## src/rtl/readmemh_loader_pkg.sv

```systemverilog
`default_nettype none
// ============================================================================
// Package  : readmemh_loader_pkg
// Summary  : Shared types and ASCII constants for the readmemh text-stream
//            loader: FSM states, error codes, character classes.
// Config   : LOADER_COMMENT_EN - when defined, the SLASH and COMMENT states
//            exist and '//' comments are recognised.
// Revision : 1.0 - initial release
// ============================================================================
package readmemh_loader_pkg;

    // Parser states; the comment states only exist when comments are enabled
    typedef enum logic [2:0] {
        ST_SEP     = 3'd0,
        ST_DATA    = 3'd1,
        ST_ADDR    = 3'd2,
`ifdef LOADER_COMMENT_EN
        ST_SLASH   = 3'd3,
        ST_COMMENT = 3'd4,
`endif
        ST_ERROR   = 3'd5
    } state_e;

    // Sticky error code reported on the err port
    typedef enum logic [1:0] {
        ERR_NONE    = 2'd0,
        ERR_BADCHAR = 2'd1,
        ERR_DIGITS  = 2'd2,
        ERR_ADDR    = 2'd3
    } err_e;

    // Character class produced by the byte decoder
    typedef enum logic [2:0] {
        CLS_DIGIT = 3'd0,
        CLS_SEP   = 3'd1,
        CLS_UNDER = 3'd2,
        CLS_AT    = 3'd3,
        CLS_SLASH = 3'd4,
        CLS_BAD   = 3'd5
    } cls_e;

    localparam logic [7:0] c_ascii_sp    = 8'h20;
    localparam logic [7:0] c_ascii_ht    = 8'h09;
    localparam logic [7:0] c_ascii_lf    = 8'h0A;
    localparam logic [7:0] c_ascii_cr    = 8'h0D;
    localparam logic [7:0] c_ascii_at    = 8'h40;
    localparam logic [7:0] c_ascii_slash = 8'h2F;
    localparam logic [7:0] c_ascii_under = 8'h5F;

    // Larger of two elaboration-time integers
    function automatic int max_int(input int a, input int b);
        return (a > b) ? a : b;
    endfunction

endpackage : readmemh_loader_pkg
`default_nettype wire

```

## src/rtl/hex_char_decode.sv

```systemverilog
`default_nettype none
// ============================================================================
// Module   : hex_char_decode
// Summary  : Combinational classifier for one ASCII byte: returns the hex
//            nibble value and the character class used by the loader FSM.
// Config   : none (the slash class is always reported; the loader decides
//            whether it is meaningful).
// Revision : 1.0 - initial release
// ============================================================================
module hex_char_decode
    import readmemh_loader_pkg::*;
(
    input  logic [7:0] byte_i,
    output logic [3:0] nib_o,
    output cls_e       cls_o
);

    // Map the byte to a nibble and class; non-digits return nibble 0
    always_comb begin
        nib_o = 4'h0;
        cls_o = CLS_BAD;
        if (byte_i >= 8'h30 && byte_i <= 8'h39) begin
            nib_o = byte_i[3:0];
            cls_o = CLS_DIGIT;
        end else if ((byte_i >= 8'h61 && byte_i <= 8'h66) ||
                     (byte_i >= 8'h41 && byte_i <= 8'h46)) begin
            // 'a'/'A' have low nibble 1, so adding 9 yields 10..15
            nib_o = byte_i[3:0] + 4'd9;
            cls_o = CLS_DIGIT;
        end else begin
            case (byte_i)
                c_ascii_sp, c_ascii_ht, c_ascii_lf, c_ascii_cr: cls_o = CLS_SEP;
                c_ascii_under:                                  cls_o = CLS_UNDER;
                c_ascii_at:                                     cls_o = CLS_AT;
                c_ascii_slash:                                  cls_o = CLS_SLASH;
                default:                                        cls_o = CLS_BAD;
            endcase
        end
    end

endmodule : hex_char_decode
`default_nettype wire

```

## src/rtl/readmemh_stream_loader.sv

```systemverilog
`default_nettype none
// ============================================================================
// Module   : readmemh_stream_loader
// Summary  : Parses a readmemh-format ASCII byte stream (hex words, '@'
//            address directives, separators, '_' spacers, '//' comments) and
//            writes decoded words through a registered memory write port.
//            Errors are reported with a sticky 2-bit code.
// Config   : LOADER_COMMENT_EN - defined: '//' comments to end of line are
//            skipped. Undefined: '/' is a bad character everywhere.
// Revision : 1.0 - initial release
// ============================================================================
module readmemh_stream_loader
    import readmemh_loader_pkg::*;
#(
    parameter int DATA_W = 16,
    parameter int ADDR_W = 8
) (
    input  logic              clk_loader,
    input  logic              rst_loader,
    input  logic [7:0]        in_data,
    input  logic              in_valid,
    input  logic              in_last,
    output logic              in_ready,
    output logic              wr_en,
    output logic [ADDR_W-1:0] wr_addr,
    output logic [DATA_W-1:0] wr_data,
    output logic              done,
    output logic [1:0]        err,
    output logic [ADDR_W:0]   word_count
);

    localparam int ND     = (DATA_W + 3) / 4;
    localparam int NA     = (ADDR_W + 3) / 4;
    localparam int MAXD   = max_int(ND, NA);
    localparam int ACC_W  = 4 * MAXD;
    localparam int DCNT_W = $clog2(MAXD + 1);

    state_e              state_q, state_d;
    logic [ACC_W-1:0]    acc_q, acc_d;
    logic [DCNT_W-1:0]   dcnt_q, dcnt_d;
    logic [ADDR_W:0]     addr_q, addr_d;      // extra MSB flags a wrapped counter
    logic [ADDR_W:0]     wc_q, wc_d, wc_base;
    err_e                err_q, err_d;
    logic                first_q, first_d;    // next accepted byte opens a stream
    logic                rdy_q;
    logic                wr_en_q, wr_en_d;
    logic [ADDR_W-1:0]   wr_addr_q, wr_addr_d;
    logic [DATA_W-1:0]   wr_data_q, wr_data_d;
    logic                done_q, done_d;

    logic [3:0]          w_nib;
    cls_e                w_cls;
    logic                w_accept;
    logic                w_addr_ovf;
    logic                w_is_term;
    state_e              w_term_st;
    logic                w_write;
    logic                w_fail;
    err_e                w_code;

    hex_char_decode u_decode (
        .byte_i (in_data),
        .nib_o  (w_nib),
        .cls_o  (w_cls)
    );

    assign w_accept = in_valid && in_ready;

    // A parsed address needs more than ADDR_W bits only if the digit field is wider
    generate
        if (ACC_W > ADDR_W) begin : g_addr_ovf
            assign w_addr_ovf = |acc_q[ACC_W-1:ADDR_W];
        end else begin : g_no_addr_ovf
            assign w_addr_ovf = 1'b0;
        end
    endgenerate

    // Token terminators and the state each one leads to
    always_comb begin
        w_is_term = (w_cls == CLS_SEP);
        w_term_st = ST_SEP;
`ifdef LOADER_COMMENT_EN
        if (w_cls == CLS_SLASH) begin
            w_is_term = 1'b1;
            w_term_st = ST_SLASH;
        end
`endif
    end

    // Next-state, accumulator, address and write-port computation
    always_comb begin
        state_d   = state_q;
        acc_d     = acc_q;
        dcnt_d    = dcnt_q;
        addr_d    = addr_q;
        wc_base   = wc_q;
        wc_d      = wc_q;
        err_d     = err_q;
        first_d   = first_q;
        wr_en_d   = 1'b0;
        wr_addr_d = wr_addr_q;
        wr_data_d = wr_data_q;
        done_d    = 1'b0;
        w_write   = 1'b0;
        w_fail    = 1'b0;
        w_code    = ERR_NONE;

        if (w_accept) begin
            if (first_q) begin
                wc_base = '0;
                err_d   = ERR_NONE;
            end
            wc_d    = wc_base;
            first_d = in_last;

            case (state_q)
                ST_SEP: begin
                    if (w_cls == CLS_DIGIT) begin
                        state_d = ST_DATA;
                        acc_d   = ACC_W'(w_nib);
                        dcnt_d  = DCNT_W'(1);
                    end else if (w_cls == CLS_AT) begin
                        state_d = ST_ADDR;
                        acc_d   = '0;
                        dcnt_d  = '0;
                    end else if (w_is_term) begin
                        state_d = w_term_st;
                    end else begin
                        w_fail = 1'b1;
                        w_code = ERR_BADCHAR;
                    end
                end
                ST_DATA: begin
                    if (w_cls == CLS_DIGIT) begin
                        if (dcnt_q == DCNT_W'(ND)) begin
                            w_fail = 1'b1;
                            w_code = ERR_DIGITS;
                        end else begin
                            acc_d  = {acc_q[ACC_W-5:0], w_nib};
                            dcnt_d = dcnt_q + 1'b1;
                        end
                    end else if (w_cls == CLS_UNDER) begin
                        state_d = ST_DATA;
                    end else if (w_is_term) begin
                        w_write = 1'b1;
                        state_d = w_term_st;
                    end else begin
                        w_fail = 1'b1;
                        w_code = ERR_BADCHAR;
                    end
                end
                ST_ADDR: begin
                    if (w_cls == CLS_DIGIT) begin
                        if (dcnt_q == DCNT_W'(NA)) begin
                            w_fail = 1'b1;
                            w_code = ERR_DIGITS;
                        end else begin
                            acc_d  = {acc_q[ACC_W-5:0], w_nib};
                            dcnt_d = dcnt_q + 1'b1;
                        end
                    end else if (w_is_term && dcnt_q != '0) begin
                        if (w_addr_ovf) begin
                            w_fail = 1'b1;
                            w_code = ERR_ADDR;
                        end else begin
                            addr_d  = {1'b0, acc_q[ADDR_W-1:0]};
                            state_d = w_term_st;
                        end
                    end else begin
                        w_fail = 1'b1;
                        w_code = ERR_BADCHAR;
                    end
                end
`ifdef LOADER_COMMENT_EN
                ST_SLASH: begin
                    if (w_cls == CLS_SLASH) begin
                        state_d = ST_COMMENT;
                    end else begin
                        w_fail = 1'b1;
                        w_code = ERR_BADCHAR;
                    end
                end
                ST_COMMENT: begin
                    if (in_data == c_ascii_lf) begin
                        state_d = ST_SEP;
                    end
                end
`endif
                default: begin
                    state_d = ST_ERROR;
                end
            endcase

            // End of stream: flush a pending word, reject unfinished tokens
            if (in_last && !w_fail && state_q != ST_ERROR) begin
                if (state_d == ST_DATA) begin
                    if (w_cls == CLS_UNDER) begin
                        w_fail = 1'b1;
                        w_code = ERR_BADCHAR;
                    end else begin
                        w_write = 1'b1;
                    end
                end else if (state_d != ST_SEP
`ifdef LOADER_COMMENT_EN
                             && state_d != ST_COMMENT
`endif
                            ) begin
                    w_fail = 1'b1;
                    w_code = ERR_BADCHAR;
                end
            end

            // A word aimed past the top of memory is dropped and flagged
            if (w_write) begin
                if (addr_q[ADDR_W]) begin
                    w_fail = 1'b1;
                    w_code = ERR_ADDR;
                end else begin
                    wr_en_d   = 1'b1;
                    wr_addr_d = addr_q[ADDR_W-1:0];
                    wr_data_d = acc_d[DATA_W-1:0];
                    addr_d    = addr_q + 1'b1;
                    wc_d      = wc_base + 1'b1;
                end
            end

            if (w_fail) begin
                state_d = ST_ERROR;
                err_d   = w_code;
            end

            if (in_last) begin
                done_d  = 1'b1;
                state_d = ST_SEP;
                addr_d  = '0;
                acc_d   = '0;
                dcnt_d  = '0;
            end
        end
    end

    // State and output registers with synchronous reset
    always_ff @(posedge clk_loader) begin
        if (rst_loader) begin
            state_q   <= ST_SEP;
            acc_q     <= '0;
            dcnt_q    <= '0;
            addr_q    <= '0;
            wc_q      <= '0;
            err_q     <= ERR_NONE;
            first_q   <= 1'b1;
            rdy_q     <= 1'b0;
            wr_en_q   <= 1'b0;
            wr_addr_q <= '0;
            wr_data_q <= '0;
            done_q    <= 1'b0;
        end else begin
            state_q   <= state_d;
            acc_q     <= acc_d;
            dcnt_q    <= dcnt_d;
            addr_q    <= addr_d;
            wc_q      <= wc_d;
            err_q     <= err_d;
            first_q   <= first_d;
            rdy_q     <= 1'b1;
            wr_en_q   <= wr_en_d;
            wr_addr_q <= wr_addr_d;
            wr_data_q <= wr_data_d;
            done_q    <= done_d;
        end
    end

    // rdy_q lags reset by one cycle; gating with reset covers the reset cycle itself
    assign in_ready   = rdy_q && !rst_loader;
    assign wr_en      = wr_en_q;
    assign wr_addr    = wr_addr_q;
    assign wr_data    = wr_data_q;
    assign done       = done_q;
    assign err        = err_q;
    assign word_count = wc_q;

endmodule : readmemh_stream_loader
`default_nettype wire

```

## config.mk

```make
export PLATFORM = ihp-sg13g2
export DESIGN_NAME = readmemh_stream_loader
export DESIGN_NICKNAME = d
export VERILOG_FILES = /design/src/rtl/readmemh_loader_pkg.sv /design/src/rtl/hex_char_decode.sv /design/src/rtl/readmemh_stream_loader.sv
export SDC_FILE = /design/constraint.sdc
export NUM_CORES = 1
export LEC_CHECK = 0
export BUFFER_PORTS_ARGS = -buffer_cell sg13g2_buf_2
export CAP_MARGIN = 0
export CORE_MARGIN = 30
export CORE_UTILIZATION = 45
export CTS_BUF_LIST = sg13g2_buf_4
export DETAILED_ROUTE_END_ITERATION = 10
export GPL_ROUTABILITY_DRIVEN = 0
export PLACE_DENSITY = 0.63
export SLEW_MARGIN = 20
export SYNTH_ARGS = -nofsm -noshare
export SYNTH_HDL_FRONTEND = slang
export SYNTH_SLANG_ARGS = --single-unit
```

## constraint.sdc

```tcl
create_clock -name clk_loader -period 2.4 [get_ports clk_loader]
set_clock_uncertainty 0.1 [all_clocks]
set_input_delay 0.24 -clock clk_loader [delete_from_list [all_inputs] [get_ports clk_loader]]
set_output_delay 0.24 -clock clk_loader [all_outputs]
set_load 0.1 [all_outputs]
```

==> results.toml, run 1 <==
[outcome]
status = "finished, violations left"
violations = "fanout limit"

[yosys]
netlist_top_cells_area = "dfrbpq_1 42%, nand2_1 8.1%, o21ai_1 5.2%"
synth-simple-area-share_pct = 32.8
synth_ff_type = "dfrbpq_1"
synth.avg_cell_area_um2 = 14.2
synth_cell_types = 35
synthCells = 577
yosysSeqAreaShare_pct = 41.9
synthesis.area_um2 = 8180
synth_mux_area_share_pct = 0
synth-compound-area-share_pct = 16.5
ys_seq_elements = 70
yosys.area.top_type = "dfrbpq_1"
yosysMostFrequentCell = "nand2_1"
synth-xor-area-share_pct = 0.177
synth_top_area_share_pct = 41.9
ys_warn_count = 1
synth_comb_area_leader = "simple AND/OR/NAND/NOR gates"
yosys-top-cells-count = "91 x nand2_1, 70 x dfrbpq_1, 47 x o21ai_1"

[cts]
worstSkewPairLatency_ns = 0.29
htreeDepth = 4
cts_buffer_depth = 2
numCtsBuffers = 17
post_cts_resized = 0
cts_tree = "done"
ctsRootBufferMaster = "buf_4"
hold_buffers = 0
clkSinkCount = 70
cts_setup_buffers = 0
cts.clk_slew.worst_paths_ns = 0.05

[place]
io_buffers = 49
place_inst = 698
hpwl_um = 13800
pre_cts_slack_ns = 0.195

[cells_and_area]
n_antenna_cell = 0
fillCellCount = 1093
syn_to_final_growth_pct = 13.3
fin_nets = 729
stdcell_count = 725
drive_gt1_share_pct = 12.0

[drt]
antenna_left = 0
first_pass_iters = 4
post_drt_wl_per_cell_um = 23.8
vias = 4469
routed_wl_um = 17300
first_iter_violations = 333
drc = 0
vias_per_cell = 6.16

[grt]
grt_max_degree = 17
grt_pass1_wl_um = 28400
grt_use_total_pct = 6.22
grt_pass1_vias = 4613
grt-ovfl-total = 0
antenna_found_initial = 0

[sta]
fmax_ghz = 0.485
layout_min_cycle_time_ns = 2.06
rsz0062_at_grt = "false"
fin_ws_ns = 0.338
setup_viol = 0
drv_fanout = 1
finalCritPeriodShare_pct = 85.9
hold_viol = 0
worst_pin_slew_ns = 0.351
max-slew-margin-rel_pct = 86.0
holdWs_ns = 0.0343
tns_ns = 0
slew_violations = 0

[worst_setup_path]
startpoint_type = "flop"
crit_fanout = 8
worst-setup-path-type = "reg2reg"
cp.arrival_ns = 2.12
cp-end-kind = "flop"
ff2ff_path_depth = 9
worstPathRequired_ns = 2.46

[pwr]
power.leakage_nw = 552
pwr-share-seq_pct = 68.6
p_clk_share_pct = 24.7
powerDensity_nw_per_um2 = 249
pwr-share-comb_pct = 6.7
swShare_pct = 17.9
vdd_drop_max_mv = 4.42
intPower_w = 0.00189
p_sw_w = 0.000414

[floorplan]
core_um2 = 17800
pin_count = 50
dieArea_um2 = 38000
fp.dieW_um = 195
tapCellCount = 0
start_util_pct = 46.0
rows = 35
die_h_um = 195

[min_path]
min-delay-path-class = "in2reg"
hold_depth = 2

[run]
maxCapViolCount = 0
-- registers in the layout, summed over array words and instances, names as in the netlist --
signal,cells
err,2
done,1
rdy_q,1
dcnt_q,3
word_count,9
acc_q,16
addr_q,9
wr_en,1
first_q,1
wr_data,16
state_q,3
wr_addr,8
-- power by group through the flow --
stage	sequential [W]	combinational, W	clock (W)
floorplan	0.00161	0.000113	0
global placement	0.00160	0.000151	0
detailed placement	0.00160	0.000152	0
CTS	0.00158	0.000153	0.000591
global route	0.00158	0.000174	0.000636
finish	0.00158	0.000155	0.000569
-- kinds of logic after synthesis --
family,Yosys count
compound gates,135
buf+inv,78
simple gates,292
flops,70
other cells,1
xor+xnor,1
-- worst max-delay path, stage by stage (launching register included) --
cell      delay, ns
dfrbpq_1       0.28
nor2b_2        0.20
nand2_2        0.15
nor3_1         0.14
a22oi_1        0.19
nor4_1         0.21
a21o_1         0.28
buf_1          0.19
nand2_1        0.10
a21oi_1        0.08
-- cells in the final DEF (no fill, tap or decap), types with 17 or more instances in the layout --
cell,count
a21oi_1,42
buf_2,53
nand2_1,91
nor2_1,40
nand4_1,20
o21ai_1,47
inv_1,38
dfrbpq_1,70
nor4_1,17
buf_4,17
nand3_1,29
buf_1,49
tiehi,70
a22oi_1,32
-- through the flow --
| stage | utilization, % | instance area, um^2 | power [W] |
|---|---|---|---|
| 2_1_floorplan | - | 8680 | 0.00172 |
| 4_1_cts | 52.2 | 9270 | 0.00233 |
| 5_1_grt | 52.2 | 9270 | 0.00239 |
| 6_report | 52.2 | 9270 | 0.00231 |
| 3_5_place_dp | 50.5 | 8970 | 0.00176 |
| 3_3_place_gp | 50.5 | 8970 | 0.00175 |
-- area by class of cell --
| cell class | instances | area (um^2) | area share [%] |
|---|---|---|---|
| Inverter | 28 | 152 | 1.64 |
| Clock buffer | 17 | 247 | 2.66 |
| Timing Repair Buffer | 102 | 836 | 9.02 |
| Tie cell | 70 | 508 | 5.48 |
| Multi-Input combinational cell | 428 | 4050 | 43.6 |
| Sequential cell | 70 | 3430 | 37.0 |
| Clock inverter | 10 | 54.4 | 0.587 |
-- per-layer routing --
metal / up-vias / GRT usage (%) / wire length [um]
Metal1: 2307 / - / -
Metal2: 2011 / 15.8 / 9070
Metal3: 151 / 9.72 / 7480
Metal4: 0 / 0.0458 / 709
Metal5: - / 0 / 0
-- final timing paths --
check / start / to / slack [ns]
worst max-delay path: state_q[0] / wr_data[10] / 0.34
worst min-delay path: rst_loader / err[1] / 0.03
worst max register to register: state_q[0] / wr_data[10] / 0.34
worst min register to register: wr_data[11] / wr_data[11] / 0.20
(Power assumes the default switching activity.)
==> run 2, diff against run 1 <==
--- a/config.mk
+++ b/config.mk
@@ -8,11 +8,13 @@
 export BUFFER_PORTS_ARGS = -buffer_cell sg13g2_buf_2
 export CAP_MARGIN = 0
 export CORE_MARGIN = 30
-export CORE_UTILIZATION = 45
+export CORE_UTILIZATION = 50
 export CTS_BUF_LIST = sg13g2_buf_4
 export DETAILED_ROUTE_END_ITERATION = 10
 export GPL_ROUTABILITY_DRIVEN = 0
-export PLACE_DENSITY = 0.63
+export GPL_TIMING_DRIVEN = 0
+export PLACE_DENSITY = 0.69
+export SETUP_SLACK_MARGIN = 0.1
 export SLEW_MARGIN = 20
 export SYNTH_ARGS = -nofsm -noshare
 export SYNTH_HDL_FRONTEND = slang
==> run 2 against run 1 <==
  * The run still ends with fanout limit unresolved
  * Hold slack improved by 0.13 ns
  * Sequential power about the same
  * Critical path depth increased by 8
  * Wire length increased by 9.2%
==> results.toml, run 2 (synthesis gave the netlist of run 1 again) <==
[floorplan]
fp.dieW_um = 188
start_util_pct = 51.4
dieArea_um2 = 35300
rows = 33
core_um2 = 15900
pin_count = 50
tapCellCount = 0
die_h_um = 188

[sta]
hold_viol = 0
drv_fanout = 1
fmax_ghz = 0.454
worst_pin_slew_ns = 0.343
finalCritPeriodShare_pct = 91.8
tns_ns = 0
slew_violations = 0
setup_viol = 0
layout_min_cycle_time_ns = 2.20
rsz0062_at_grt = "false"
max-slew-margin-rel_pct = 86.3
holdWs_ns = 0.168

[cts]
cts.clk_slew.worst_paths_ns = 0.05
worstSkewPairLatency_ns = 0.29
cts_buffer_depth = 2
cts_tree = "done"
ctsRootBufferMaster = "buf_4"
hold_buffers = 0
numCtsBuffers = 17
htreeDepth = 4
clkSinkCount = 70

[cells_and_area]
syn_to_final_growth_pct = 19.2
layout_common_cells = "91 x nand2_1, 70 x buf_1, 70 x dfrbpq_1, 70 x tiehi, 57 x buf_2"
stdcell_area_um2 = 9760
post-route-util_pct = 61.3
drive_gt1_share_pct = 14.0
n_antenna_cell = 0
fin_nets = 768
final_common_cell = "nand2_1"

[drt]
routed_wl_um = 18800
drc = 0
antenna_left = 0
first_pass_iters = 4
vias_per_cell = 6.09
first_iter_violations = 353
post_drt_wl_per_cell_um = 24.7
vias = 4654

[pwr]
vdd_drop_max_mv = 6.11
power.leakage_nw = 415
power_w = 0.00234
powerDensity_nw_per_um2 = 240

[grt]
antenna_found_initial = 0
grt_pass1_vias = 4535
grt_max_degree = 17
grt_use_total_pct = 7.06
grt-ovfl-total = 0
grt_pass1_wl_um = 29700

[outcome]
status = "finished, violations left"
violations = "fanout limit"

[worst_setup_path]
cpPeakStageDelay_ns = 0.19
crit_fanout = 8
startpoint_type = "input port"
crit_chain = "buf_8 > buf_1 > nor3_2 > nand3_1 > a21o_1 > buf_8 > buf_1 > a22oi_1 > buf_2 > buf_1 > nor4_2 > buf_2 > nor2_2 > buf_8 > buf_2 > o21ai_1 > a221oi_1"
cp.arrival_ns = 2.25
cp-end-kind = "flop"
crit_path_top_delay_cell = "nor3_2"
ff2ff_path_depth = 15
worstPathRequired_ns = 2.45
worst-setup-path-type = "in2reg"

[place]
io_buffers = 44
dpl_cell_area_um2 = 9340
hpwl_um = 14900

[min_path]
hold_depth = 4
min-delay-path-class = "in2reg"

[run]
maxCapViolCount = 0
==> run 2: cell count changes in the layout (fill, tap and decap cells not counted) <==
cell    change
nor4_2      +1
buf_2       +4
nor4_1      -1
nor3_2      +1
buf_1      +21
buf_8       +8
buf_4       +6
nor3_1      -1
==> run 2: routing by layer <==
| layer | vias to the layer above | part of all wire (%) | global-route usage, % | wire length [um] |
|---|---|---|---|---|
| Metal5 | - | 0.042 | 0 | 8 |
| Metal4 | 2 | 5.9 | 0.396 | 1110 |
| Metal3 | 183 | 42 | 10.7 | 7950 |
| Metal2 | 2088 | 52 | 18.0 | 9770 |
| Metal1 | 2381 | - | - | - |
==> run 2: where the power goes <==
group / total [W] / internal [W] / switching (W)
clock: 0.000577 / 0.000271 / 0.000306
sequential: 0.00158 / 0.00158 / 0.00000200
combinational: 0.000181 / 0.0000582 / 0.000122
==> run 2: what timing repair did <==
item | in CTS | in global routing
setup buffers | 2 | 9
pin swaps | 1 | 4
resized for setup | 1 | 5
endpoints found under the setup margin | 11 | 35
cloned | 0 | 0
==> run 2: cell type report <==
class / count / area (um^2)
inverters: 28 / 152
plain buffers: 50 / 548
repair buffers: 91 / 753
tie cells: 70 / 508
flip-flops and latches: 70 / 3430
clock inverters: 10 / 54.4
multi-input cells: 428 / 4060
fillers: 918 / 6170
clock buffers: 17 / 247
==> run 2: through the flow <==
stage | setup WS (ns) | instances
6_report | 0.197 | 764
5_1_grt | 0.0895 | 764
4_1_cts | 0.149 | 755
3_5_place_dp | -0.281 | 726
3_3_place_gp | 0.270 | 690
2_1_floorplan | 0.183 | 646
==> run 2: path summary, 6_finish.rpt <==
check                  end        from  slack (ns)
max          word_count[7]  in_data[1]        0.20
min              addr_q[8]     in_last        0.17
max reg2reg      addr_q[8]  state_q[0]        0.24
min reg2reg     wr_addr[4]  wr_addr[4]        0.19
==> run 2: critical path, delay by kind of cell <==
| kind | cells | cell delay (ns) |
|---|---|---|
| simple gates | 4 | 0.52 |
| buf+inv | 9 | 0.98 |
| compound gates | 4 | 0.51 |
==> run 3, diff against run 2 <==
--- a/config.mk
+++ b/config.mk
@@ -5,6 +5,7 @@
 export SDC_FILE = /design/constraint.sdc
 export NUM_CORES = 1
 export LEC_CHECK = 0
+export ABC_AREA = 1
 export BUFFER_PORTS_ARGS = -buffer_cell sg13g2_buf_2
 export CAP_MARGIN = 0
 export CORE_MARGIN = 30
@@ -13,7 +14,7 @@
 export DETAILED_ROUTE_END_ITERATION = 10
 export GPL_ROUTABILITY_DRIVEN = 0
 export GPL_TIMING_DRIVEN = 0
-export PLACE_DENSITY = 0.69
+export PLACE_DENSITY = 0.7
 export SETUP_SLACK_MARGIN = 0.1
 export SLEW_MARGIN = 20
 export SYNTH_ARGS = -nofsm -noshare
==> run 3 against run 2 <==
  * The run still ends with fanout limit unresolved
  * Synthesized cell count is 6.6% lower
  * Hold slack got worse by 0.11 ns
  * Sequential share of layout area increased by 4.1 points
  * Fmax increased by 8.4%
  * Flip-flop and latch count unchanged
  * Sequential power barely moved
==> results.toml, run 3 <==
[sta]
slew_violations = 0
worst_pin_slew_ns = 0.289
holdWs_ns = 0.0617
finalCritPeriodShare_pct = 84.7
rsz0062_at_grt = "false"
setup_viol = 0
drv_fanout = 1
fmax_ghz = 0.492
max-slew-margin-rel_pct = 88.5
hold_viol = 0
tns_ns = 0
layout_min_cycle_time_ns = 2.03

[drt]
post_drt_wl_per_cell_um = 21.9
drc = 0
vias = 3896
first_pass_iters = 4
antenna_left = 0
vias_per_cell = 5.50
first_iter_violations = 209
routed_wl_um = 15500

[outcome]
violations = "fanout limit"
status = "finished, violations left"

[cts]
clkSinkCount = 70
worstSkewPairLatency_ns = 0.29
ctsRootBufferMaster = "buf_4"
cts.clk_slew.worst_paths_ns = 0.04
numCtsBuffers = 17
cts_setup_buffers = 0
hold_buffers = 0
htreeDepth = 4
post_cts_resized = 0
cts_buffer_depth = 2
cts_tree = "done"

[cells_and_area]
final_common_cell = "nand2_1"
n_antenna_cell = 0
syn_to_final_growth_pct = 19.5
layout_common_cells = "117 x nand2_1, 80 x a21oi_1, 72 x inv_1, 70 x dfrbpq_1, 70 x tiehi"
drive_gt1_share_pct = 15.0
fin_nets = 713

[pwr]
intPower_w = 0.00189
power.leakage_nw = 361
vdd_drop_max_mv = 2.76
p_clk_share_pct = 24.6
p_sw_w = 0.000390
powerDensity_nw_per_um2 = 261
swShare_pct = 17.1
pwr-share-comb_pct = 5.9
pwr-share-seq_pct = 69.5

[yosys]
synthesis.area_um2 = 7310
yosys.area.top_type = "dfrbpq_1"
yosysSeqAreaShare_pct = 46.9
ys_warn_count = 1
netlist_top_cells_area = "dfrbpq_1 47%, nand2_1 12%, a21oi_1 9.9%"
synth_ff_type = "dfrbpq_1"
synth_cell_types = 28
ys_seq_elements = 70
yosysMostFrequentCell = "nand2_1"
yosys-top-cells-count = "117 x nand2_1, 80 x a21oi_1, 70 x dfrbpq_1"
synthCells = 539
synth.avg_cell_area_um2 = 13.6
synth_top_area_share_pct = 46.9

[floorplan]
pin_count = 50
core_um2 = 14100
fp.dieW_um = 181
rows = 31
dieArea_um2 = 32700
tapCellCount = 0
start_util_pct = 51.8
die_h_um = 181

[run]
maxCapViolCount = 0

[place]
io_buffers = 49
hpwl_um = 12600

[worst_setup_path]
worst-setup-path-type = "in2reg"
startpoint_type = "input port"
worstPathRequired_ns = 2.45
crit_fanout = 8
cp.arrival_ns = 2.09
cp-end-kind = "flop"

[grt]
antenna_found_initial = 0
grt_max_degree = 17
grt_pass1_vias = 3870
grt-ovfl-total = 0
grt_pass1_wl_um = 24600
grt_use_total_pct = 6.48

[min_path]
min-delay-path-class = "in2reg"
[run 3: per-layer routing]
| layer | vias up | wire [um] | GRT usage (%) | part of all wire (%) |
|---|---|---|---|---|
| Metal5 | - | 12 | 0 | 0.077 |
| Metal4 | 2 | 681 | 0.120 | 4.4 |
| Metal1 | 2071 | - | - | - |
| Metal3 | 115 | 7240 | 10.7 | 47 |
| Metal2 | 1708 | 7590 | 15.6 | 49 |
[run 3: per-stage QoR]
| step | setup slack [ns] | instances | utilization [%] | area (um^2) | total power, W |
|---|---|---|---|---|---|
| 6_report | 0.367 | 709 | 61.9 | 8740 | 0.00228 |
| 2_1_floorplan | 0.486 | 608 | - | 7810 | 0.00169 |
| 3_3_place_gp | 0.420 | 657 | 58.5 | 8250 | 0.00173 |
| 4_1_cts | 0.364 | 709 | 61.9 | 8740 | 0.00229 |
| 5_1_grt | 0.147 | 709 | 61.9 | 8740 | 0.00235 |
| 3_5_place_dp | 0.0754 | 682 | 59.7 | 8440 | 0.00174 |
[run 3: cell type report]
class	count	area (um^2)
Tie cell	70	508
Fill cell	817	5380
Buffer	25	243
Timing Repair Buffer	74	626
Clock inverter	10	54.4
Multi-Input combinational cell	376	3250
Clock buffer	17	247
Inverter	67	381
Sequential cell	70	3430
[run 3: final timing paths]
check | from | to | slack (ns) | depth (start not counted)
setup / recovery | in_data[4] | wr_addr[5] | 0.37 | 19
hold / removal | in_last | done | 0.06 | 2
setup reg to reg | state_q[0] | acc_q[3] | 0.37 | 15
hold reg to reg | wr_data[10] | wr_data[10] | 0.19 | 2
[run 3: critical path, stage by stage]
cell and delay, ns:
buf_2 0.07, nand2b_2 0.12, nor2_2 0.10, nand3_1 0.13, nand2_2 0.06, buf_1 0.19
nand2b_2 0.08, nand2_2 0.06, nand2_2 0.05, nor2_2 0.06, nand2_2 0.06, nand2_2 0.05
nand2_2 0.15, nor2_2 0.07, buf_4 0.13, buf_4 0.11, buf_1 0.17, o21ai_1 0.09
a21oi_1 0.08
[run 3: power groups by stage]
stage / logic, W / clock network, W / registers (W)
final: 0.000135 / 0.000560 / 0.00158
after global routing: 0.000150 / 0.000618 / 0.00158
after CTS: 0.000134 / 0.000578 / 0.00158
after detailed placement: 0.000133 / 0 / 0.00160
after global placement: 0.000124 / 0 / 0.00160
after floorplan: 0.0000794 / 0 / 0.00161
[run 3: cells by family after synthesis]
logic type	after synthesis	synth area share [%]
compound gates	143	17.8
xor+xnor	2	0.397
buf+inv	92	8.54
flops	70	46.9
other cells	1	0.0993
simple gates	231	26.2
